===== src/rtl/encoder_input_filter.sv =====
// Conditions the raw encoder phases and push-button: two-flop sync, per-input
// debounce, then registered step/direction, button-edge and error pulses.
module encoder_input_filter #(
    parameter int DEBOUNCE = 1000,
    parameter int DB_W     = 10
) (
    input  logic clk,
    input  logic rst,
    input  logic p1_raw,
    input  logic p2_raw,
    input  logic btn_raw,
    output logic p1,
    output logic p2,
    output logic btn,
    output logic step_valid,
    output logic step_dir,
    output logic btn_down,
    output logic btn_up,
    output logic err
);

    localparam logic [DB_W-1:0] LAST = DB_W'(DEBOUNCE - 1);

    // Bit 0 = phase A, bit 1 = phase B, bit 2 = button.
    logic [2:0]      raw;
    logic [2:0]      sync1;
    logic [2:0]      sync2;
    logic [2:0]      stable;
    logic [DB_W-1:0] cnt [3];
    logic [1:0]      cur;
    logic [1:0]      prev;
    logic            prev_btn;
    logic            fwd;
    logic            rev;
    logic            bad;

    assign raw = {btn_raw, p2_raw, p1_raw};
    assign cur = {stable[0], stable[1]};

    assign p1  = stable[0];
    assign p2  = stable[1];
    assign btn = stable[2];

    always_ff @(posedge clk) begin
        if (!rst) begin
            sync1 <= '0;
            sync2 <= '0;
        end else begin
            sync1 <= raw;
            sync2 <= sync1;
        end
    end

    // A flip needs DEBOUNCE consecutive synced samples that disagree with stable.
    always_ff @(posedge clk) begin
        if (!rst) begin
            stable <= '0;
            for (int i = 0; i < 3; i++) begin
                cnt[i] <= '0;
            end
        end else begin
            for (int i = 0; i < 3; i++) begin
                if (sync2[i] == stable[i]) begin
                    cnt[i] <= '0;
                end else if (cnt[i] == LAST) begin
                    stable[i] <= sync2[i];
                    cnt[i]    <= '0;
                end else begin
                    cnt[i] <= cnt[i] + DB_W'(1);
                end
            end
        end
    end

    always_comb begin
        fwd = 1'b0;
        rev = 1'b0;
        bad = 1'b0;
        case ({prev, cur})
            4'b00_01, 4'b01_11, 4'b11_10, 4'b10_00: fwd = 1'b1;
            4'b01_00, 4'b11_01, 4'b10_11, 4'b00_10: rev = 1'b1;
            4'b00_11, 4'b11_00, 4'b01_10, 4'b10_01: bad = 1'b1;
            default: ;
        endcase
    end

    always_ff @(posedge clk) begin
        if (!rst) begin
            prev       <= '0;
            prev_btn   <= 1'b0;
            step_valid <= 1'b0;
            step_dir   <= 1'b0;
            err        <= 1'b0;
            btn_down   <= 1'b0;
            btn_up     <= 1'b0;
        end else begin
            prev       <= cur;
            prev_btn   <= stable[2];
            step_valid <= fwd | rev;
            step_dir   <= fwd;
            err        <= bad;
            btn_down   <= stable[2] & ~prev_btn;
            btn_up     <= ~stable[2] & prev_btn;
        end
    end

endmodule


===== config.mk =====
export PLATFORM = ihp-sg13g2
export DESIGN_NAME = encoder_input_filter
export DESIGN_NICKNAME = d
export VERILOG_FILES = /design/src/rtl/encoder_input_filter.sv
export SDC_FILE = /design/constraint.sdc
export NUM_CORES = 1
export LEC_CHECK = 0
export BUFFER_PORTS_ARGS = -buffer_cell sg13g2_buf_2
export CAP_MARGIN = 20
export CORE_UTILIZATION = 40
export CTS_CLUSTER_SIZE = 6
export DETAILED_ROUTE_END_ITERATION = 8
export PLACE_DENSITY = 0.63
export RECOVER_POWER = 25
export SYNTH_ARGS = -nofsm -noshare
export SYNTH_HDL_FRONTEND = slang
export SYNTH_SLANG_ARGS = --single-unit

===== constraint.sdc =====
create_clock -name clk -period 1.36 [get_ports clk]
set_input_delay 0.204 -clock clk [delete_from_list [all_inputs] [get_ports clk]]
set_output_delay 0.204 -clock clk [all_outputs]
set_load 0.02 [all_outputs]

===== ihp-sg13g2_excerpts/config.mk =====
# Excerpt of ihp-sg13g2/config.mk
# The design's config.mk overrides what is set with ?=.
export DONT_USE_CELLS += \
sg13g2_lgcp_1 \
sg13g2_sighold \
sg13g2_slgcp_1 \
sg13g2_dfrbp_2
export CORE_MARGIN ?= 17.5
export PLACE_DENSITY ?= 0.65
export MIN_ROUTING_LAYER    ?= Metal2
export MAX_ROUTING_LAYER    ?= Metal5

===== ihp-sg13g2_excerpts/tech.lef =====
# Excerpt of ihp-sg13g2/lef/sg13g2_tech.lef
LAYER Metal2
  TYPE ROUTING ;
  DIRECTION VERTICAL ;
  PITCH 0.48 ;
  WIDTH 0.20 ;
END Metal2
LAYER Metal3
  TYPE ROUTING ;
  DIRECTION HORIZONTAL ;
  PITCH 0.42 ;
  WIDTH 0.20 ;
END Metal3
LAYER Metal4
  TYPE ROUTING ;
  DIRECTION VERTICAL ;
  PITCH 0.48 ;
  WIDTH 0.20 ;
END Metal4
LAYER Metal5
  TYPE ROUTING ;
  DIRECTION HORIZONTAL ;
  PITCH 0.42 ;
  WIDTH 0.20 ;
END Metal5
# Excerpt of ihp-sg13g2/lef/sg13g2_stdcell.lef
SITE CoreSite
  CLASS CORE ;
  SIZE 0.48 BY 3.78 ;
END CoreSite

===== ihp-sg13g2_excerpts/setRC.tcl =====
# Excerpt of ihp-sg13g2/setRC.tcl
# kohm/um and pF/um, for estimates until the routed wires are extracted.
set_layer_rc -layer Metal2 -resistance 2.53519E-03 -capacitance 1.69121E-04
set_layer_rc -layer Metal3 -resistance 1.54329E-03 -capacitance 1.82832E-04
set_layer_rc -layer Metal4 -resistance 6.31424E-04 -capacitance 1.66454E-04
set_layer_rc -layer Metal5 -resistance 6.84051E-04 -capacitance 8.57431E-05
set_wire_rc -signal -resistance 2.07259E-03 -capacitance 1.73072E-04
set_wire_rc -clock -resistance 2.48603E-03 -capacitance 1.44812E-04

===== ihp-sg13g2_excerpts/cells.lib =====
/* An excerpt, not the whole library; the values are those that the flow read. Cells: for some kinds
   of gate, the type with the most total area after synthesis. Some cells of the worst setup path
   after synthesis are included. Some of that path's arcs have their delay table, in full. Where
   several tables fit an arc's edges, the slowest sets its delay; tables that set no delay on this
   path are left out. Further tables are examples, with their first few index points only. Other
   cells, attributes and tables are omitted. */
/* ihp-sg13g2/lib/sg13g2_stdcell_typ_1p20V_25C.lib */
library (sg13g2_stdcell_typ_1p20V_25C) {
  delay_model : table_lookup;
  capacitive_load_unit (1,pf);
  leakage_power_unit : "1pW";
  time_unit : "1ns";
  voltage_unit : "1V";
  nom_temperature : 25;
  nom_voltage : 1.2;
  operating_conditions (sg13g2_stdcell_typ_1p20V_25C) {
    process : 1;
    temperature : 25;
    voltage : 1.2;
  }
  lu_table_template (TIMING_DELAY_7x7ds1) {
    variable_1 : input_net_transition;
    variable_2 : total_output_net_capacitance;
  }
  power_lut_template (passive_POWER_7x1ds1) {
    variable_1 : input_transition_time;
  }
  cell (sg13g2_a21oi_1) {
    area : 9.072;
    cell_leakage_power : 114.477;
    pin (Y) {
      direction : "output";
      function : "!((A1*A2)+B1)";
    }
    pin (A1) {
      direction : "input";
      capacitance : 0.00301392;
    }
    pin (A2) {
      direction : "input";
      capacitance : 0.00304949;
    }
    pin (B1) {
      direction : "input";
      capacitance : 0.00287829;
    }
  }
  cell (sg13g2_a221oi_1) {
    area : 14.5152;
    pin (Y) {
      direction : "output";
      function : "!((A1*A2)+(B1*B2)+C1)";
      timing () {
        related_pin : "B1";
        timing_sense : negative_unate;
        timing_type : combinational;
        when : "(A1 * !A2 * B2 * !C1)";
        cell_rise (TIMING_DELAY_7x7ds1) {
          index_1 ("0.0186, 0.0966, 0.174, 0.3294, 0.6408, 1.263, 2.5074");
          index_2 ("0.001, 0.0234, 0.039, 0.0648, 0.108, 0.18, 0.3");
          values ( \
            "0.0954356, 0.296232, 0.433787, 0.660945, 1.04095, 1.67418, 2.72955", \
            "0.122105, 0.32595, 0.464102, 0.691878, 1.0722, 1.70558, 2.76193", \
            "0.141586, 0.351917, 0.490416, 0.718543, 1.0994, 1.73289, 2.78956", \
            "0.169938, 0.40228, 0.54362, 0.772564, 1.15366, 1.78748, 2.84372", \
            "0.207464, 0.48954, 0.64349, 0.881386, 1.26593, 1.90095, 2.95675", \
            "0.254606, 0.618826, 0.801697, 1.06937, 1.4767, 2.12261, 3.17955", \
            "0.323366, 0.80188, 1.03714, 1.36095, 1.83484, 2.5348, 3.6255" \
          );
        }
      }
    }
    pin (A1) {
      direction : "input";
      capacitance : 0.00296655;
    }
    pin (A2) {
      direction : "input";
      capacitance : 0.00300247;
    }
    pin (B1) {
      direction : "input";
      capacitance : 0.00292453;
    }
    pin (B2) {
      direction : "input";
      capacitance : 0.00302059;
    }
    pin (C1) {
      direction : "input";
      capacitance : 0.0028559;
    }
  }
  cell (sg13g2_dfrbpq_1) {
    area : 48.9888;
    cell_leakage_power : 510.516;
    pin (Q) {
      direction : "output";
      function : "IQ";
      timing () {
        related_pin : "CLK";
        timing_sense : non_unate;
        timing_type : rising_edge;
        cell_rise (TIMING_DELAY_7x7ds1) {
          index_1 ("0.0186, 0.0966, 0.174, 0.3294, 0.6408, 1.263, 2.5074");
          index_2 ("0.001, 0.0234, 0.039, 0.0648, 0.108, 0.18, 0.3");
          values ( \
            "0.156312, 0.221556, 0.264872, 0.336742, 0.456284, 0.655461, 0.98727", \
            "0.193883, 0.259702, 0.303134, 0.374646, 0.494267, 0.693571, 1.02603", \
            "0.219552, 0.28525, 0.328671, 0.400172, 0.519756, 0.718981, 1.05283", \
            "0.258003, 0.323679, 0.367198, 0.438686, 0.558207, 0.75734, 1.0894", \
            "0.313349, 0.378983, 0.422406, 0.494019, 0.613563, 0.812697, 1.14462", \
            "0.389671, 0.455303, 0.498808, 0.570266, 0.689911, 0.889149, 1.22102", \
            "0.492522, 0.55849, 0.601935, 0.673454, 0.793027, 0.992345, 1.32417" \
          );
        }
      }
    }
    pin (CLK) {
      direction : "input";
      capacitance : 0.00276968;
      internal_power () {
        rise_power (passive_POWER_7x1ds1) {
          index_1 ("0.0186, 0.0966, 0.174");
          values ( \
            "0.0110468, 0.0106605, 0.0106869" \
          );
        }
      }
    }
    pin (D) {
      direction : "input";
      capacitance : 0.00141962;
    }
    pin (RESET_B) {
      direction : "input";
      capacitance : 0.00508666;
    }
    ff (IQ,IQN) {
      clear : "RESET_B'";
      clocked_on : "CLK";
      next_state : "D";
    }
  }
  cell (sg13g2_nor2_1) {
    area : 7.2576;
    cell_leakage_power : 82.9235;
    pin (Y) {
      direction : "output";
      function : "!(A+B)";
    }
    pin (A) {
      direction : "input";
      capacitance : 0.00304068;
    }
    pin (B) {
      direction : "input";
      capacitance : 0.00291906;
    }
  }
  cell (sg13g2_or2_1) {
    area : 9.072;
    pin (X) {
      direction : "output";
      function : "(A+B)";
      timing () {
        related_pin : "A";
        timing_sense : positive_unate;
        timing_type : combinational;
        cell_fall (TIMING_DELAY_7x7ds1) {
          index_1 ("0.0186, 0.0966, 0.174, 0.3294, 0.6408, 1.263, 2.5074");
          index_2 ("0.001, 0.0234, 0.039, 0.0648, 0.108, 0.18, 0.3");
          values ( \
            "0.0927283, 0.157376, 0.193404, 0.251186, 0.347438, 0.507274, 0.773598", \
            "0.122088, 0.187558, 0.223618, 0.281505, 0.377676, 0.537585, 0.803749", \
            "0.142595, 0.209748, 0.246085, 0.304107, 0.400403, 0.56034, 0.826462", \
            "0.172335, 0.242905, 0.279786, 0.338107, 0.434607, 0.594686, 0.861024", \
            "0.213307, 0.291009, 0.328787, 0.387454, 0.484162, 0.64445, 0.910705", \
            "0.26711, 0.357022, 0.396859, 0.456482, 0.553222, 0.713341, 0.979829", \
            "0.336375, 0.446058, 0.490839, 0.553883, 0.653295, 0.813734, 1.08136" \
          );
        }
      }
    }
    pin (A) {
      direction : "input";
      capacitance : 0.00246875;
    }
    pin (B) {
      direction : "input";
      capacitance : 0.00229712;
    }
  }
}

* Word-level counts from Yosys, hierarchy flattened *
Memory sizes are Yosys's and may differ from the RTL's.
Cells that the tools add are included.

operators by class
  reduce and logical (&&, ||, !) cells = 6
  multiplexer cells = 46
  bitwise logic cells = 17
  equality and inequality tests = 18
  $add $sub $neg = 3

operators with widths
  operator                 number
  $mux W10                 9
  $mux W1                  37
  $add A10 B1 Y10 const B  3
  $eq A10 B10 Y1 const B   3
  $eq A4 B4 Y1 const B     6
  $eq A4 B3 Y1 const B     3
  $reduce_or A4 Y1         3
  $or A1 B1 Y1             10
  $eq A4 B2 Y1 const B     2
  $reduce_and A2 Y1        3
  $not A1 Y1               5
  $eq A4 B1 Y1 const B     1
  $eq A1 B1 Y1             3
  $and A1 B1 Y1            2

storage, ports and cells
  flip-flop bits (word level) = 17
  memories kept = 1
  memory bits (writable) = 30

memory list
  name  depth  bits a word  read ports  clocked after Yosys merged registers in  wr ports  RTL line  RTL
  cnt   3      10           3           0                                        3         29        logic [DB_W-1:0] cnt [3];

* Longest topological paths before layout *
  word-level depth = 7
  gate-level depth with buffers = 5
  depth with buffers taken out = 4

* Worst setup path after synthesis *
OpenSTA, ideal clock, no wires.

  kind = reg2reg
  start point = mem cnt[2][3]
  end point = mem cnt[2][7]
  required time = 1222 ps
  cell stages (with the launch flop) = 5
  setup time = 138 ps
  data arrival time = 802 ps
  path buffers = 0
  slack = 420 ps
  cell sequence = dfrbpq_1 -> nand4_1 -> or2_1 -> or2_1 -> a221oi_1

RTL lines
  what                RTL line
  start: declaration  29

* Use of the excerpt's cells after synthesis *
instances and area
  library cell      number  total area (um^2)
  dfrbpq_1          47      2302.5
  a21oi_1           18      163.3
  nor2_1            22      159.7
  a221oi_1          3       43.5
  or2_1             4       36.3
  other types (21)  137     1331.7
  total             231     4037.0

* Worst setup path after synthesis, arc by arc *
OpenSTA, ideal clock, no wires.

start of the path
  kind = reg2reg
  launch clock arrival = 0.0000 ns

arc by arc
  library cell  pins    transitions  input transition (ns)  load (pF)  cell delay (ns)  output arrival (ns)
  dfrbpq_1      CLK->Q  rise->rise   0.0000                 0.0209     0.2052           0.2052
  nand4_1       D->Y    rise->fall   0.0936                 0.0126     0.2013           0.4065
  or2_1         B->X    fall->fall   0.1751                 0.0136     0.1786           0.5851
  or2_1         A->X    fall->fall   0.0619                 0.0029     0.1146           0.6997
  a221oi_1      B1->Y   fall->rise   0.0282                 0.0014     0.1024           0.8021

end of the path
  data arrival time = 0.8021 ns
  required time = 1.2222 ns
  slack = 0.4201 ns

==> flow_summary_export.csv <==
group,metric,value,unit
timing,drv_fanout,0,
die,ioPinCount,13,
pwr,power-per-cell-area,526,nW/um^2
clocking,cts_tree,"done",
grt,grt_remaining_overflow,0,
hold_path,min_from,"p1_raw",
timing,setup_violations,0,
logic_synthesis,syn_inst,231,
clocking,cts_resized,0,
cells_and_area,fillers,596,
routing,first_pass_iters,4,
cells_and_area,instances_no_fill,303,
clocking,cts-hold-fix-buffers,0,
timing,post-route-period-util,80.0,%
grt,track_usage,4.41,%
clocking,cts_htree_levels,3,
timing,tns,0,ns
worst_setup_path,ff2ff_path_depth,4,
logic_synthesis,yosysTopAreaCell,"dfrbpq_1",
die,initial_utilization,41.1,%
worst_setup_path,worst_setup_path_start_kind,"flip-flop",
timing,tightest_slew,0.369,ns
grt,grt_pass1_vias,1603,
routing,via_per_inst,5.28,
pwr,leakage,332,nW
timing,fin_crit,1.09,ns
logic_synthesis,synthFlopType,"dfrbpq_1",
logic_synthesis,ys_top_cells_by_area,"dfrbpq_1 57%, a21oi_1 4.0%, nor2_1 4.0%, xnor2_1 4.0%, and2_1 3.6%",
clocking,clock-root-buffer,"buf_4",
routing,wl_metal3,2380,um
logic_synthesis,netlist_area,4040,um^2
worst_setup_path,r2r-start,"cnt[0][0]",
hold_path,holdPathEnd,"sync1[0]",
worst_setup_path,endpoint_kind,"flip-flop",
placed_design,numPortBuffers,12,
worst_setup_path,regToRegEndpoint,"cnt[0][7]",
routing,vias,1599,
hold_path,min_delay_path_depth,2,
timing,max_freq,919,MHz
clocking,clock-sinks,47,
die,dieHeight,135,um
grt,antenna_found_initial,0,
worst_setup_path,critical-path-top-delay-family,"simple AND/OR/NAND/NOR gates",
worst_setup_path,crit_buf_inv,1,
routing,routed-wl-metal4,44,um
worst_setup_path,slowest_delay,0.34,ns
worst_setup_path,cp_max_fo,8,
run_status,outcome,"finished clean",
routing,wl_per_cell,17.6,um
hold_path,holdCritPathClass,"primary input to flip-flop",
die,rows,26,
placed_design,gp_congestion,0.449,
logic_synthesis,ys_ff_latch,47,
routing,ant_nets,0,
die,tapCellCount,0,
cells_and_area,drive_above_1_share,6.93,%
worst_setup_path,r2r_setup_slack,0.27,ns
logic_synthesis,ys_seq_area_share,57.0,%
grt,grt_first_pass_wirelength,9050,um
run,max_cap_viol_count,0,
cells_and_area,n_antenna_cell,0,
clocking,cts_setup_buffers,0,
cells_and_area,final_nets,309,
placed_design,placed_cells,293,
timing,grt_setup_unrepaired,"false",
routing,drt-initial-drc-count,60,
timing,finalClockSkew,0.00317,ns
clocking,cts_buffer_depth,2,
cells_and_area,area_growth,15.0,%
worst_setup_path,path_cells,"nand4_1 > buf_1 > a221oi_1 > nor2_1",
logic_synthesis,syn_area_per_cell,17.5,um^2
clocking,clkTransAtPathRegs,0.05,ns
timing,finalHoldViolations,0,
routing,wl_metal2,2920,um
worst_setup_path,crit_slowest_cell,"nand4_1",
routing,drc,0,
worst_setup_path,crit_type,"flip-flop to flip-flop",
die,die_w,135,um
clocking,clk_latency,0.22,ns
placed_design,dpl.hpwl,3930,um
routing,drt_wl_total,5340,um
pwr,vdd_drop_max,5.32,mV
worst_setup_path,crit_arrival,1.20,ns
logic_synthesis,yosysMostFrequentCell,"dfrbpq_1",
timing,max-slew-margin-rel,85.3,%
die,fp.coreArea,9810,um^2
die,die_area,18300,um^2
logic_synthesis,yosys_warnings,1,
logic_synthesis,synth_cell_type_count,26,
logic_synthesis,synth.top_cell.area_share,57.0,%
logic_synthesis,synthTopCellsByCount,"47 x dfrbpq_1, 22 x nor2_1, 18 x a21oi_1, 16 x and2_1, 16 x nand2_1",
worst_setup_path,cp.required,1.47,ns
grt,grt_start_max_net_pins,9,
clocking,cts-buffers-inserted,9,
timing,slew_violations,0,
[metal layers]
layer   global-route usage, %  vias up  part of all wire [%]
Metal5                      0        -                     0
Metal4                      0        0                  0.82
Metal3                   6.96       12                    44
Metal2                   11.1      667                    55
Metal1                      -      920                     -
[worst max path at each step]
stage | startpoint | to | slack [ns] | depth (start not counted)
floorplan | cnt[2][3] | cnt[2][7] | 0.42 | 4
global placement | cnt[2][8] | stable[2] | 0.31 | 4
detailed placement | cnt[2][3] | cnt[2][7] | 0.30 | 4
CTS | cnt[0][0] | cnt[0][7] | 0.27 | 4
global route | cnt[2][8] | stable[2] | 0.16 | 4
finish | cnt[0][0] | cnt[0][7] | 0.27 | 4
[layout make-up]
class | instances | area [um^2] | area share, %
clock buffers | 9 | 131 | 2.81
clock inverters | 1 | 5.44 | 0.117
inverters | 14 | 76.2 | 1.64
multi-input cells | 165 | 1620 | 34.9
flip-flops and latches | 47 | 2300 | 49.6
tie cells | 47 | 341 | 7.35
repair buffers | 20 | 163 | 3.52
[stage by stage]
step           setup slack (ns)  total power, mW  instance area (um^2)  hold WS [ns]  util (%)
2_1_floorplan             0.420             1.93                  4370         0.249         -
3_3_place_gp              0.314             1.94                  4510         0.252      46.0
3_5_place_dp              0.298             1.94                  4510         0.253      46.0
4_1_cts                   0.271             2.47                  4640         0.118      47.3
5_1_grt                   0.164             2.53                  4640         0.109      47.3
6_report                  0.272             2.44                  4640         0.130      47.3
[cells in the final DEF, fill, tap and decap left out, types with 2 or more instances in the layout]
cell type,Yosys,routed
dfrbpq_1,47,47
tiehi,1,47
nor2_1,22,22
a21oi_1,18,18
nand2_1,16,16
and2_1,16,16
inv_1,14,15
xnor2_1,11,11
nand3_1,10,10
o21ai_1,10,10
nor3_1,10,10
buf_2,0,10
buf_1,4,10
xor2_1,9,9
buf_4,0,9
nand2b_1,7,7
nand4_1,7,7
nor4_1,7,7
nor2b_1,5,5
or2_1,4,4
a221oi_1,3,3
or3_1,2,2
or3_2,2,2
and4_1,2,2
[kinds of logic after synthesis]
kind of cell	Yosys count	share of synthesized area (%)
AND/OR/NAND/NOR	113	25.3
flip-flops	47	57.0
AO/OA/AOI/OAI	32	7.64
XOR/XNOR	20	7.19
buffers and inverters	18	2.61
other	1	0.180
[report_power, final]
group          switching, mW  internal, mW  total [mW]
clock network          0.283         0.245       0.529
registers            0.00431          1.87        1.88
logic                 0.0259       0.00913      0.0350
total                  0.313          2.13        2.44
[flip-flops by register name, summed over array words and instances, names as in the netlist]
| name | cells |
|---|---|
| btn_down | 1 |
| btn_up | 1 |
| cnt | 30 |
| err | 1 |
| prev | 2 |
| prev_btn | 1 |
| stable | 3 |
| step_dir | 1 |
| step_valid | 1 |
| sync1 | 3 |
| sync2 | 3 |
Power figures use the tool's default switching activity.
